===== config.mk =====
export PLATFORM = ihp-sg13g2
export DESIGN_NAME = wb_scheduler
export DESIGN_NICKNAME = d
export VERILOG_FILES = /design/src/rtl/wb_scheduler_pkg.sv /design/src/rtl/wb_scheduler_arb.sv /design/src/rtl/wb_scheduler.sv
export SDC_FILE = /design/constraint.sdc
export NUM_CORES = 1
export LEC_CHECK = 0
export BUFFER_PORTS_ARGS = -buffer_cell sg13g2_buf_2
export CAP_MARGIN = 20
export CORE_ASPECT_RATIO = 1.5
export CORE_UTILIZATION = 30
export CTS_BUF_LIST = sg13g2_buf_8
export DETAILED_ROUTE_END_ITERATION = 10
export SETUP_SLACK_MARGIN = 0.1
export SLEW_MARGIN = 15
export SYNTH_ARGS = -nofsm -noshare
export SYNTH_HDL_FRONTEND = slang
export SYNTH_SLANG_ARGS = --single-unit

===== constraint.sdc =====
create_clock -name clk -period 4 [get_ports clk]
set_clock_uncertainty 0.1 [all_clocks]
set_input_delay 0.4 -clock clk [delete_from_list [all_inputs] [get_ports clk]]
set_output_delay 0.4 -clock clk [all_outputs]
set_load 0.03 [all_outputs]

===== src/rtl/wb_scheduler_pkg.sv =====
// Shared write-back definitions: requester count, field widths, write-data
// mux select codes, FSM state type, the registered command payload, and
// helpers for slicing the packed requester destination vector.
package wb_scheduler_pkg;

  localparam int unsigned DEF_NREQ    = 6;
  localparam int unsigned DEF_SP_ADDR = 29;
  localparam int unsigned ADDR_W      = 5;
  localparam int unsigned SEL_W       = 3;
  localparam int unsigned PTR_W       = 3;
  localparam int unsigned REQ_ADDR_W  = DEF_NREQ * ADDR_W;

  // Write-data mux select codes
  localparam logic [SEL_W-1:0] WD_SEL_REQ0    = 3'b000;
  localparam logic [SEL_W-1:0] WD_SEL_REQ1    = 3'b001;
  localparam logic [SEL_W-1:0] WD_SEL_REQ2    = 3'b010;
  localparam logic [SEL_W-1:0] WD_SEL_REQ3    = 3'b011;
  localparam logic [SEL_W-1:0] WD_SEL_REQ4    = 3'b100;
  localparam logic [SEL_W-1:0] WD_SEL_REQ5    = 3'b101;
  localparam logic [SEL_W-1:0] WD_SEL_SP_INIT = 3'b110;

  typedef enum logic {
    ST_INIT = 1'b0,
    ST_RUN  = 1'b1
  } state_t;

  // One register-file write command as driven to the write port
  typedef struct packed {
    logic [DEF_NREQ-1:0] gnt;
    logic [SEL_W-1:0]    wd_sel;
    logic [ADDR_W-1:0]   write_reg;
    logic                reg_write;
  } wb_cmd_t;

  // Bit offset of requester idx's destination within req_addr
  function automatic int unsigned addr_lsb(input logic [PTR_W-1:0] idx);
    return ADDR_W * 32'(idx);
  endfunction

  // Destination register of requester idx
  function automatic logic [ADDR_W-1:0] addr_of(input logic [REQ_ADDR_W-1:0] addrs,
                                                input logic [PTR_W-1:0]      idx);
    return addrs[addr_lsb(idx) +: ADDR_W];
  endfunction

  // Round-robin successor, wrapping the last requester back to 0
  function automatic logic [PTR_W-1:0] ptr_inc(input logic [PTR_W-1:0] idx);
    return (idx >= PTR_W'(DEF_NREQ - 1)) ? '0 : idx + PTR_W'(1);
  endfunction

endpackage


===== src/rtl/wb_scheduler_arb.sv =====
// rr_arbiter6: combinational round-robin pick over six requesters.
//   req      : request vector, already masked by the caller
//   p        : scan start position (0..5)
//   winner_c : one-hot winner
//   idx_c    : winner index
//   any_c    : at least one request present
module rr_arbiter6
  import wb_scheduler_pkg::*;
(
  input  logic [DEF_NREQ-1:0] req,
  input  logic [PTR_W-1:0]    p,
  output logic [DEF_NREQ-1:0] winner_c,
  output logic [PTR_W-1:0]    idx_c,
  output logic                any_c
);

  logic [PTR_W-1:0] cand;

  // Scan p, p+1, ... wrapping, and keep the first requester found
  always_comb begin
    winner_c = '0;
    idx_c    = '0;
    any_c    = 1'b0;
    cand     = '0;
    for (int unsigned k = 0; k < DEF_NREQ; k++) begin
      cand = PTR_W'((32'(p) + k) % DEF_NREQ);
      if (!any_c && req[cand]) begin
        any_c          = 1'b1;
        idx_c          = cand;
        winner_c[cand] = 1'b1;
      end
    end
  end

endmodule


===== src/rtl/wb_scheduler.sv =====
// wb_scheduler: schedules writes onto the register file's single write port.
// After reset it issues one stack-pointer initialisation write, then grants
// one requester per cycle in round-robin order.
//   clk, reset_n : clock, asynchronous active-low reset
//   hold         : stall, no new grant while high
//   req          : per-requester pending write
//   req_addr     : packed 5-bit destinations, requester i at [5i+4:5i]
//   gnt          : one-hot grant (registered)
//   wd_sel       : write-data mux select (registered)
//   write_reg    : register-file write address (registered)
//   reg_write    : register-file write enable (registered)
//   init_done    : stack-pointer initialisation write has been issued
module wb_scheduler
  import wb_scheduler_pkg::*;
#(
  parameter int unsigned NREQ    = DEF_NREQ,
  parameter int unsigned SP_ADDR = DEF_SP_ADDR
) (
  input  logic                   clk,
  input  logic                   reset_n,
  input  logic                   hold,
  input  logic [NREQ-1:0]        req,
  input  logic [NREQ*ADDR_W-1:0] req_addr,
  output logic [NREQ-1:0]        gnt,
  output logic [SEL_W-1:0]       wd_sel,
  output logic [ADDR_W-1:0]      write_reg,
  output logic                   reg_write,
  output logic                   init_done
);

  state_t            state_q, state_d;
  logic [PTR_W-1:0]  p_q, p_d;
  wb_cmd_t           cmd_d;
  logic              init_done_d;

  logic [NREQ-1:0]   req_m_c;
  logic [NREQ-1:0]   win_oh_c;
  logic [PTR_W-1:0]  win_idx_c;
  logic              win_any_c;
  logic [ADDR_W-1:0] win_addr_c;

  // The requester holding the grant this cycle sits out the next pick
  assign req_m_c = req & ~gnt;

  rr_arbiter6 u_arb (
    .req      (req_m_c),
    .p        (p_q),
    .winner_c (win_oh_c),
    .idx_c    (win_idx_c),
    .any_c    (win_any_c)
  );

  assign win_addr_c = addr_of(req_addr, win_idx_c);

  // Next state, pointer and write command
  always_comb begin
    state_d         = state_q;
    p_d             = p_q;
    init_done_d     = init_done;
    cmd_d.gnt       = '0;
    cmd_d.wd_sel    = wd_sel;
    cmd_d.write_reg = write_reg;
    cmd_d.reg_write = 1'b0;
    case (state_q)
      ST_INIT: begin
        cmd_d.wd_sel    = WD_SEL_SP_INIT;
        cmd_d.write_reg = ADDR_W'(SP_ADDR);
        cmd_d.reg_write = 1'b1;
        state_d         = ST_RUN;
      end
      ST_RUN: begin
        init_done_d = 1'b1;
        if (!hold && win_any_c) begin
          cmd_d.gnt       = win_oh_c;
          cmd_d.wd_sel    = win_idx_c;
          cmd_d.write_reg = win_addr_c;
          // A write to $zero is granted but never reaches the file
          cmd_d.reg_write = (win_addr_c != '0);
          p_d             = ptr_inc(win_idx_c);
        end
      end
      default: state_d = ST_INIT;
    endcase
  end

  // State, pointer and output flops
  always_ff @(posedge clk or negedge reset_n) begin
    if (!reset_n) begin
      state_q   <= ST_INIT;
      p_q       <= '0;
      gnt       <= '0;
      wd_sel    <= '0;
      write_reg <= '0;
      reg_write <= 1'b0;
      init_done <= 1'b0;
    end else begin
      state_q   <= state_d;
      p_q       <= p_d;
      gnt       <= cmd_d.gnt;
      wd_sel    <= cmd_d.wd_sel;
      write_reg <= cmd_d.write_reg;
      reg_write <= cmd_d.reg_write;
      init_done <= init_done_d;
    end
  end

endmodule


# Word level (Yosys, flattened, before mapping)
# Index checks and enable logic that the tools add are counted.
[classes] n_addsub=6 mul=1 order_cmp=13 n_reduce_logical=20 bitwise=8 n_mux=46 n_div=6 n_eq_ne=1 n_shift=1
[ops] cell="modulo 32 x 3 -> 32 bit (second input constant)" n=5
[ops] cell="2-to-1 mux 6 bit" n=7
[ops] cell="modulo 3 x 3 -> 32 bit (second input constant)" n=1
[ops] cell="OR 6 bit" n=5
[ops] cell="indexed part select 30 x 7 -> 5 bit" n=1
[ops] cell="< comparator 3 x 4 -> 1 bit (second input constant)" n=6
[ops] cell="2-to-1 mux 3 bit" n=7
[ops] cell="binary-select mux 1 bit (select 3 bit)" n=6
[ops] cell="demux 1 bit (select 3 bit)" n=6
[ops] cell="greater-or-equal comparator 3 x 1 -> 1 bit (second input constant)" n=6
[ops] cell="2-to-1 mux 1 bit" n=18
[ops] cell="one-hot mux 9 bit (2 select lines)" n=1
[ops] cell="2-to-1 mux 15 bit" n=1
[ops] cell="logical AND 1 bit" n=12
[ops] cell="adder 3 x 2 -> 4 bit (second input constant)" n=2
[ops] cell="adder 3 x 3 -> 4 bit (second input constant)" n=2
[ops] cell="bitwise AND 6 bit" n=1
[ops] cell="logical NOT 1 bit" n=6
[ops] cell="multiplier 3 x 3 -> 6 bit (first input constant)" n=1
[ops] cell="inverter 6 bit" n=1
[ops] cell="nonzero test 5 bit" n=1
[ops] cell="adder 3 x 1 -> 4 bit (second input constant)" n=1
[ops] cell="adder 3 x 1 -> 3 bit (second input constant)" n=1
[ops] cell="greater-or-equal comparator 3 bit (second input constant)" n=1
[ops] cell="other kinds (3)" n=3
[totals] word_cells=109 in_bits=39 regBits=20 out_inout_bits=16

# Logic depth before layout (Yosys ltp)
# Gate-level depths: netlist of the first run.
[logic_depth] ltp_word=25 depth_mapped=14 ltp_nobuf=10

# Cells and area by module
# A second synthesis of the first run with hierarchy kept.
[unflattened] cells_unflattened=294 hier_area_um2=4126.9
[modules_own_cells] module="rr_arbiter6" cells_each=182 area_per_inst_um2=2089.8 instances=1
[modules_own_cells] module="wb_scheduler" cells_each=112 area_per_inst_um2=2037.1 instances=1

# Worst setup path before layout of the first run
# Ideal clock, no wire load.
[synth_path] path_kind="input to register" startpoint="in req[4]" endpoint="reg reg_write" path_slack_ps=1833 path_buffers=0 required_ps=3779 path_stages=10 t_arrival_ps=1946 path_cell_list="nor2b_1 mux4_1 mux2_1 a221oi_1 nand2_1 a221oi_1 a21oi_2 mux4_1 a221oi_1 nand3b_1"
[synth_lines] element="from (decl)" line_no="wb_scheduler.sv:22" text="input logic [NREQ-1:0] req,"
[synth_lines] element="to (signal assigned)" line_no="wb_scheduler.sv:102" text="reg_write <= cmd_d.reg_write;"
[synth_lines] element="to (decl)" line_no="wb_scheduler.sv:27" text="output logic reg_write,"

==> results of run 1 <==
==> kinds of logic (layout without fill, tap and decap cells) <==
| kind of cell | after synthesis | count (layout) | synth area share |
|---|---|---|---|
| multiplexers | 31 | 31 | 0.234 |
| other | 1 | 1 | 0.00211 |
| AND/OR/NAND/NOR | 107 | 107 | 0.268 |
| buffers and inverters | 21 | 84 | 0.0634 |
| flip-flops | 20 | 20 | 0.285 |
| AO/OA/AOI/OAI | 44 | 44 | 0.139 |
| XOR/XNOR | 2 | 2 | 0.00846 |
==> layout make-up <==
type                            instances  area [um^2]
Clock buffer                            5          118
Sequential cell                        20          980
Fill cell                             753         7170
Multi-Input combinational cell        184         2230
Tie cell                                1         7.26
Timing Repair Buffer                   71          615
Inverter                                8         50.8
==> worst min path at each step <==
stage | from | end | slack, ps
floorplan | state_q | wd_sel[1] | 180
global placement | init_done | init_done | 190
detailed placement | init_done | init_done | 200
CTS | init_done | init_done | 210
global route | init_done | init_done | 230
finish | init_done | init_done | 210
==> synthesized netlist by cell type <==
cell type	number	area share
a21oi_2	1	0.0042
or2_1	2	0.0053
buf_1	7	0.015
buf_16	1	0.013
mux4_1	12	0.13
nor2b_1	7	0.018
dfrbpq_1	20	0.29
o21ai_1	8	0.021
inv_4	1	0.0032
nand2_1	28	0.059
buf_2	2	0.0053
nor2_1	13	0.027
buf_8	1	0.0069
tiehi	1	0.0021
mux2_1	19	0.10
inv_2	1	0.0021
buf_4	2	0.0085
nand3b_1	1	0.0037
a21o_1	4	0.015
a21oi_1	17	0.045
nor2b_2	2	0.0074
nand3_1	14	0.037
and2_1	7	0.018
a21o_2	1	0.0042
nand2b_1	8	0.021
inv_1	6	0.0095
nor4_1	4	0.013
a221oi_1	8	0.034
a22oi_1	5	0.016
xnor2_1	2	0.0085
or3_1	1	0.0037
nor3_1	19	0.050
nand4_1	1	0.0032
==> cells in the final DEF (no fill, tap or decap), types with 12 or more instances in the layout <==
cell and n:
a21oi_1 17, buf_1 16, buf_2 55, dfrbpq_1 20
mux2_1 19, mux4_1 12, nand2_1 28, nand3_1 14
nor2_1 13, nor3_1 19
==> power groups by stage <==
| stage | clock network [mW] | logic (mW) | registers [mW] |
|---|---|---|---|
| after floorplan | 0 | 0.887 | 0.431 |
| after global placement | 0 | 1.12 | 0.399 |
| after detailed placement | 0 | 1.12 | 0.399 |
| after CTS | 0.144 | 1.12 | 0.397 |
| after global routing | 0.154 | 1.22 | 0.404 |
| final | 0.141 | 1.12 | 0.396 |
==> per-layer routing <==
layer	share of wire	vias to the layer above	GRT usage
Metal3	0.38	104	0.0791
Metal2	0.54	886	0.153
Metal1	-	983	-
Metal4	0.082	0	0.00175
Metal5	0	-	0
==> through the flow <==
stage,power (mW),hold slack (ps)
6_report,1.66,205
5_1_grt,1.77,229
4_1_cts,1.67,212
3_5_place_dp,1.52,201
3_3_place_gp,1.52,190
2_1_floorplan,1.32,181
==> worst max-delay path, cell delays in order, from the launching register on <==
cell and delay (ps):
dfrbpq_1 220, buf_1 170, buf_1 160, nor2b_2 140, a22oi_1 100, nand3_1 250, a221oi_1 410, nand2_1 180
a22oi_1 410, buf_2 270, mux2_1 200, nor3_1 130, a221oi_1 100, nand3b_1 120
==> flow_summary.json, run 1 <==
{
  "drt-metal2-wl_um": 4490,
  "wl_um": 8360,
  "initial_core_util": 0.307,
  "diodes": 0,
  "clkPwrFrac": 0.085,
  "grt_pass1_wl_um": 13100,
  "cts_buffers": 5,
  "pwr_density_cell_nw_per_um2": 416,
  "grtUsageTotal": 0.0569,
  "clk_pin_slew_worst_paths_ps": 30,
  "final_core_util": 0.358,
  "syn_to_final_growth_pct": 16.5,
  "drc": 0,
  "chipHeight_um": 166,
  "metal3_length_um": 3170,
  "antenna_found_initial": 0,
  "vdd_drop_max_uv": 4380,
  "dieArea_um2": 20300,
  "synth_cell_type_count": 33,
  "drtIter0Drc": 137,
  "grt_max_degree": 9,
  "worstHoldPathCells": 1,
  "grt_overflow_total": 0,
  "p_int_mw": 0.989,
  "cts.sinks": 20,
  "netSwitchingPower_mw": 0.672,
  "rrSetupSlack_ps": 930,
  "cts_setup_buffers": 0,
  "finalSetupViolCount": 0,
  "syn_inst": 226,
  "hold_class": "reg2reg",
  "gp_congestion": 0.561,
  "r2r-start": "p_q[2]",
  "critPathMaxFanout": 8,
  "clockBufferDepth": 2,
  "final_cells": 289,
  "final_layout_size_suffix_gt1_frac": 0.228,
  "place_hpwl_um": 7100,
  "tritoncts": "done",
  "metal4WireLength_um": 688,
  "htreeDepth": 2,
  "io_buffer_count": 54,
  "worst_pin_slew_ps": 474,
  "worstRegToRegCells": 13,
  "hold_viol": 0,
  "clockRootBuffer": "buf_8",
  "via_per_inst": 6.83,
  "reg2reg_to": "reg_write",
  "row_count": 34,
  "comb_power_share": 0.677,
  "die_width_um": 122,
  "end_kind": "flop",
  "synth_seq_cells": 20,
  "syn_nets": 265,
  "finalMaxSlewViolations": 0,
  "dp_cells": 284,
  "io_pins": 55,
  "worstPathRequired_ps": 3910,
  "swShare": 0.404,
  "design.core.area_um2": 11200,
  "syn_avg_cell_area_um2": 15.2,
  "final_area_um2": 4000,
  "finalWorstSetupSlack_ps": 930,
  "post-route-min-period_ps": 3070,
  "pre_cts_slack_ps": 956,
  "drv_fanout": 0,
  "num_vias": 1973,
  "place_area_um2": 3880,
  "critical_path_class": "reg2reg",
  "dr.pass1.iters": 4,
  "nWellTaps": 0,
  "cp.arrival_ps": 2980,
  "relSlewSlack": 0.811,
  "avgRoutedWirePerCell_um": 28.9,
  "clk_latency_ps": 140,
  "ctsResizeCount": 0,
  "grt_setup_unrepaired": "false",
  "min_period_over_period": 0.767,
  "drv_cap": 0,
  "tns_ps": 0,
  "endpoint": "reg_write",
  "largest_register_ffs": 6,
  "syn_area_um2": 3430,
  "fmax_ghz": 0.326,
  "antenna_left": 0,
  "status": "finished clean",
  "seqPwrFrac": 0.238,
  "leakagePower_nw": 462,
  "ys_seq_area_frac": 0.285,
  "cts-hold-fix-buffers": 0,
  "critPathLaunch": "p_q[2]",
  "final_net_count": 330,
  "cp-start-kind": "flop",
  "yosys_warnings": 1,
  "grt_pass1_vias": 2022
}
(Power assumes the default switching activity.)
==> run 2: changes to the inputs <==
- clock period: 4 -> 2.77 ns (I/O delays scaled with it)
==> run 2 against run 1 <==
  * Critical path depth decreased by 2
  * Worst hold slack got worse by 4.7 ps
  * Die area unchanged
  * First-iteration DRC count decreased by 18%
  * Maximum frequency increased by 28%
  * Design area increased by 1.3%
  * Routed wire length decreased by 0.67%
  * Non-clock buffer count increased by 5
  * Utilization increased by 0.45 points
  * Sequential share of layout area decreased by 0.31 points
  * Register-to-register slack got worse by 560 ps
  * Via count increased by 2.0%
==> flow_summary.json, run 2 (synthesis results as in run 1) <==
{
  "gp_congestion": 0.566,
  "worstRegToRegCells": 11,
  "place_hpwl_um": 7060,
  "drv_fanout": 0,
  "antenna_found_initial": 0,
  "clockRootBuffer": "buf_8",
  "final_layout_size_suffix_gt1_frac": 0.224,
  "finalWorstSetupSlack_ps": 375,
  "cp-start-kind": "flop",
  "chipHeight_um": 166,
  "path_cells": "nor2b_2 -> a22oi_1 -> nand3_1 -> a221oi_1 -> nand2_1 -> a22oi_1 -> buf_1 -> mux2_1 -> and2_1 -> a21oi_1 -> nand3b_1",
  "grtUsageTotal": 0.0556,
  "design.core.area_um2": 11200,
  "end_kind": "flop",
  "final_common_cell": "buf_2",
  "drtIter0Drc": 113,
  "drv_cap": 0,
  "largest_register_ffs": 6,
  "relSlewSlack": 0.849,
  "ctsResizeCount": 0,
  "worst_pin_slew_ps": 378,
  "via_per_inst": 6.85,
  "cts_setup_buffers": 0,
  "min_period_over_period": 0.865,
  "final_net_count": 335,
  "grt_max_degree": 9,
  "cp_common_cell": "a22oi_1",
  "pre_cts_slack_ps": 371,
  "max_stage_delay_ps": 330,
  "syn_to_final_growth_pct": 18.0,
  "vdd_drop_max_uv": 3270,
  "cp.arrival_ps": 2310,
  "io_buffer_count": 54,
  "initial_core_util": 0.307,
  "pwr_density_cell_nw_per_um2": 608,
  "fmax_ghz": 0.418,
  "crit_slowest_cell": "a22oi_1",
  "metal3_length_um": 3160,
  "clk_pin_slew_worst_paths_ps": 20,
  "critical_path_class": "reg2reg",
  "leakagePower_nw": 462,
  "diodes": 0,
  "drt-metal2-wl_um": 4520,
  "dieArea_um2": 20300,
  "finalPower_mw": 2.46,
  "post-route-min-period_ps": 2400,
  "rrSetupSlack_ps": 370,
  "grt_setup_unrepaired": "false",
  "nWellTaps": 0,
  "row_count": 34,
  "endpoint": "reg_write",
  "critPathLaunch": "p_q[2]",
  "multi_input_area_um2": 2230,
  "r2r-start": "p_q[2]",
  "avgRoutedWirePerCell_um": 28.2,
  "dr.pass1.iters": 4,
  "tns_ps": 0,
  "htreeDepth": 2,
  "die_width_um": 122,
  "grt_pass1_wl_um": 12700,
  "clk_latency_ps": 140,
  "cts-hold-fix-buffers": 0,
  "hold_viol": 0,
  "critPathMaxFanout": 8,
  "grt_pass1_vias": 1931,
  "worstPathRequired_ps": 2680,
  "tritoncts": "done",
  "nFillCells": 743,
  "drc": 0,
  "antenna_left": 0,
  "io_pins": 55,
  "wl_um": 8300,
  "grt_overflow_total": 0,
  "reg2reg_to": "reg_write",
  "cts_buffers": 5,
  "num_vias": 2013,
  "finalMaxSlewViolations": 0,
  "hold_class": "in2async",
  "finalSetupViolCount": 0,
  "clockBufferDepth": 2,
  "metal4WireLength_um": 621,
  "cts.sinks": 20,
  "status": "finished clean",
  "regArea_um2": 980,
  "layout_common_cells": "buf_2, nand2_1, buf_1"
}
==> run 2: layout make-up <==
type                       count  share of cell area
inverter                       8              0.0125
timing repair buffer          76               0.164
sequential                    20               0.242
clock buffer                   5              0.0291
multi-input combinational    184               0.550
tie                            1             0.00179
==> run 2: power by group <==
group | switching [mW] | internal (mW)
Clock | 0.0666 | 0.133
Combinational | 0.864 | 0.821
Sequential | 0.0579 | 0.519
==> run 2: layer usage <==
layer   track usage  vias up  part of all wire
Metal5            0        -                 0
Metal4      0.00285        0             0.075
Metal3       0.0733       91              0.38
Metal2        0.153      925              0.55
Metal1            -      997                 -
==> run 2: metrics by stage <==
stage	hold WS, ps	util	instances	area, um^2
2_1_floorplan	181	-	226	3430
3_3_place_gp	191	0.352	289	3930
3_5_place_dp	193	0.352	289	3930
4_1_cts	192	0.363	294	4050
5_1_grt	189	0.363	294	4050
6_report	201	0.363	294	4050
==> run 2: worst max-delay path: cells and delay by family (launching register included) <==
family,cells,cell delay (ps)
compound gates,4,830
flops,1,270
mux,1,160
buf+inv,1,150
simple gates,5,760
==> run 2: how the worst min path moves through the flow <==
| stage | from | endpoint | cells past startpoint |
|---|---|---|---|
| 6_report | reset_n | state_q | 1 |
| 4_1_cts | reset_n | state_q | 1 |
| 5_1_grt | reset_n | state_q | 1 |
| 3_5_place_dp | init_done | init_done | 1 |
| 2_1_floorplan | state_q | wd_sel[1] | 1 |
| 3_3_place_gp | init_done | init_done | 1 |
==> run 3: changes to the inputs <==
- CTS_BUF_LIST: sg13g2_buf_8 -> default
==> run 3 against run 2 <==
  * Design area is 1.1% lower
  * Critical path type unchanged
  * Combinational power hardly changed
  * Non-clock buffer count stayed put
  * Critical endpoint unchanged
  * Highest routed layer unchanged
  * Largest cell class unchanged
==> flow_summary.json, run 3 (synthesis results as in run 1) <==
{
  "holdWs_ps": 152,
  "num_vias": 2002,
  "cts.sinks": 20,
  "pwr_density_cell_nw_per_um2": 597,
  "drv_cap": 0,
  "clockBufferDepth": 2,
  "min_period_over_period": 0.874,
  "final_cells": 294,
  "path_cells": "nor2b_2 -> a22oi_1 -> nand3_1 -> a221oi_1 -> nand2_1 -> a22oi_1 -> mux2_1 -> nor3_1 -> a221oi_1 -> nand3b_1",
  "clockRootBuffer": "buf_4",
  "hold_viol": 0,
  "grtUsageTotal": 0.0551,
  "gp_congestion": 0.566,
  "nFillCells": 743,
  "die_width_um": 122,
  "diodes": 0,
  "crit_buf_inv": 0,
  "final_core_util": 0.359,
  "crit_slowest_cell": "a22oi_1",
  "end_kind": "flop",
  "wl_um": 8270,
  "final_layout_size_suffix_gt1_frac": 0.224,
  "grt_pass1_wl_um": 12700,
  "max_stage_delay_ps": 340,
  "regArea_um2": 980,
  "status": "finished clean",
  "io_buffer_count": 54,
  "grt_setup_unrepaired": "false",
  "tritoncts": "done",
  "via_per_inst": 6.81,
  "hold_class": "in2async",
  "worstPathRequired_ps": 2730,
  "post-route-min-period_ps": 2420,
  "r2r-start": "p_q[2]",
  "avgRoutedWirePerCell_um": 28.1,
  "tns_ps": 0,
  "finalMaxSlewViolations": 0,
  "critPathMaxFanout": 8,
  "antenna_left": 0,
  "vdd_drop_max_uv": 3270,
  "reg2reg_to": "reg_write",
  "multi_input_area_um2": 2230,
  "worst_pin_slew_ps": 389,
  "rrSetupSlack_ps": 350,
  "relSlewSlack": 0.845,
  "chipHeight_um": 166,
  "final_area_um2": 4000,
  "final_net_count": 335,
  "grt_pass1_vias": 1934,
  "dp_cells": 289,
  "cp.arrival_ps": 2380,
  "pre_cts_slack_ps": 371,
  "finalSetupViolCount": 0,
  "clk_latency_ps": 180,
  "ctsResizeCount": 0,
  "syn_to_final_growth_pct": 16.6,
  "drv_fanout": 0,
  "finalPower_mw": 2.39,
  "layout_common_cells": "buf_2, nand2_1, buf_1",
  "initial_core_util": 0.307,
  "drc": 0,
  "nWellTaps": 0,
  "grt_max_degree": 9,
  "design.core.area_um2": 11200,
  "place_hpwl_um": 7060,
  "finalWorstSetupSlack_ps": 348,
  "cp-start-kind": "flop",
  "cp_top_family": "simple AND/OR/NAND/NOR gates",
  "dr.pass1.iters": 4,
  "cts-hold-fix-buffers": 0,
  "largest_register_ffs": 6,
  "final_common_cell": "buf_2",
  "worstRegToRegCells": 10,
  "dieArea_um2": 20300,
  "htreeDepth": 2,
  "io_pins": 55,
  "cts_setup_buffers": 0,
  "cts_buffers": 5,
  "antenna_found_initial": 0,
  "row_count": 34,
  "fmax_ghz": 0.413,
  "drtIter0Drc": 115,
  "critical_path_class": "reg2reg",
  "leakagePower_nw": 463,
  "grt_overflow_total": 0,
  "place_area_um2": 3930,
  "clk_pin_slew_worst_paths_ps": 40
}
## run 3: cell types whose count changed in the layout (fill, tap and decap cells not counted)
cell / before / now
buf_4: 0 / 5
buf_8: 6 / 1
## run 3: per-layer routing
| layer | track usage | vias to the layer above | part of all wire | wire [um] |
|---|---|---|---|---|
| Metal5 | 0 | - | 0 | 0 |
| Metal4 | 0.00285 | 0 | 0.066 | 542 |
| Metal3 | 0.0739 | 80 | 0.39 | 3190 |
| Metal2 | 0.150 | 928 | 0.55 | 4530 |
| Metal1 | - | 994 | - | - |
## run 3: worst register-to-register path: cells and delay by family (launching register included)
kind            cells  stage delay (ps)
mux                 1              250
flops               1              280
simple gates        5              850
compound gates      4              820
## run 3: power breakdown
| part | internal, mW | switching [mW] |
|---|---|---|
| clock network | 0.0662 | 0.0589 |
| registers | 0.518 | 0.0589 |
| logic | 0.821 | 0.866 |
| total | 1.41 | 0.984 |
## run 3: area by class of cell
| class | count | area share |
|---|---|---|
| Clock buffer | 5 | 0.0181 |
| Tie cell | 1 | 0.00181 |
| Timing Repair Buffer | 76 | 0.166 |
| Inverter | 8 | 0.0127 |
| Multi-Input combinational cell | 184 | 0.556 |
| Sequential cell | 20 | 0.245 |
## run 3: worst max path at each step
stage,start,to,cells after the start
6_report,p_q[2],reg_write,10
5_1_grt,p_q[2],reg_write,10
4_1_cts,p_q[2],write_reg[3],10
3_5_place_dp,p_q[2],write_reg[3],10
3_3_place_gp,p_q[0],write_reg[3],10
2_1_floorplan,p_q[1],reg_write,11
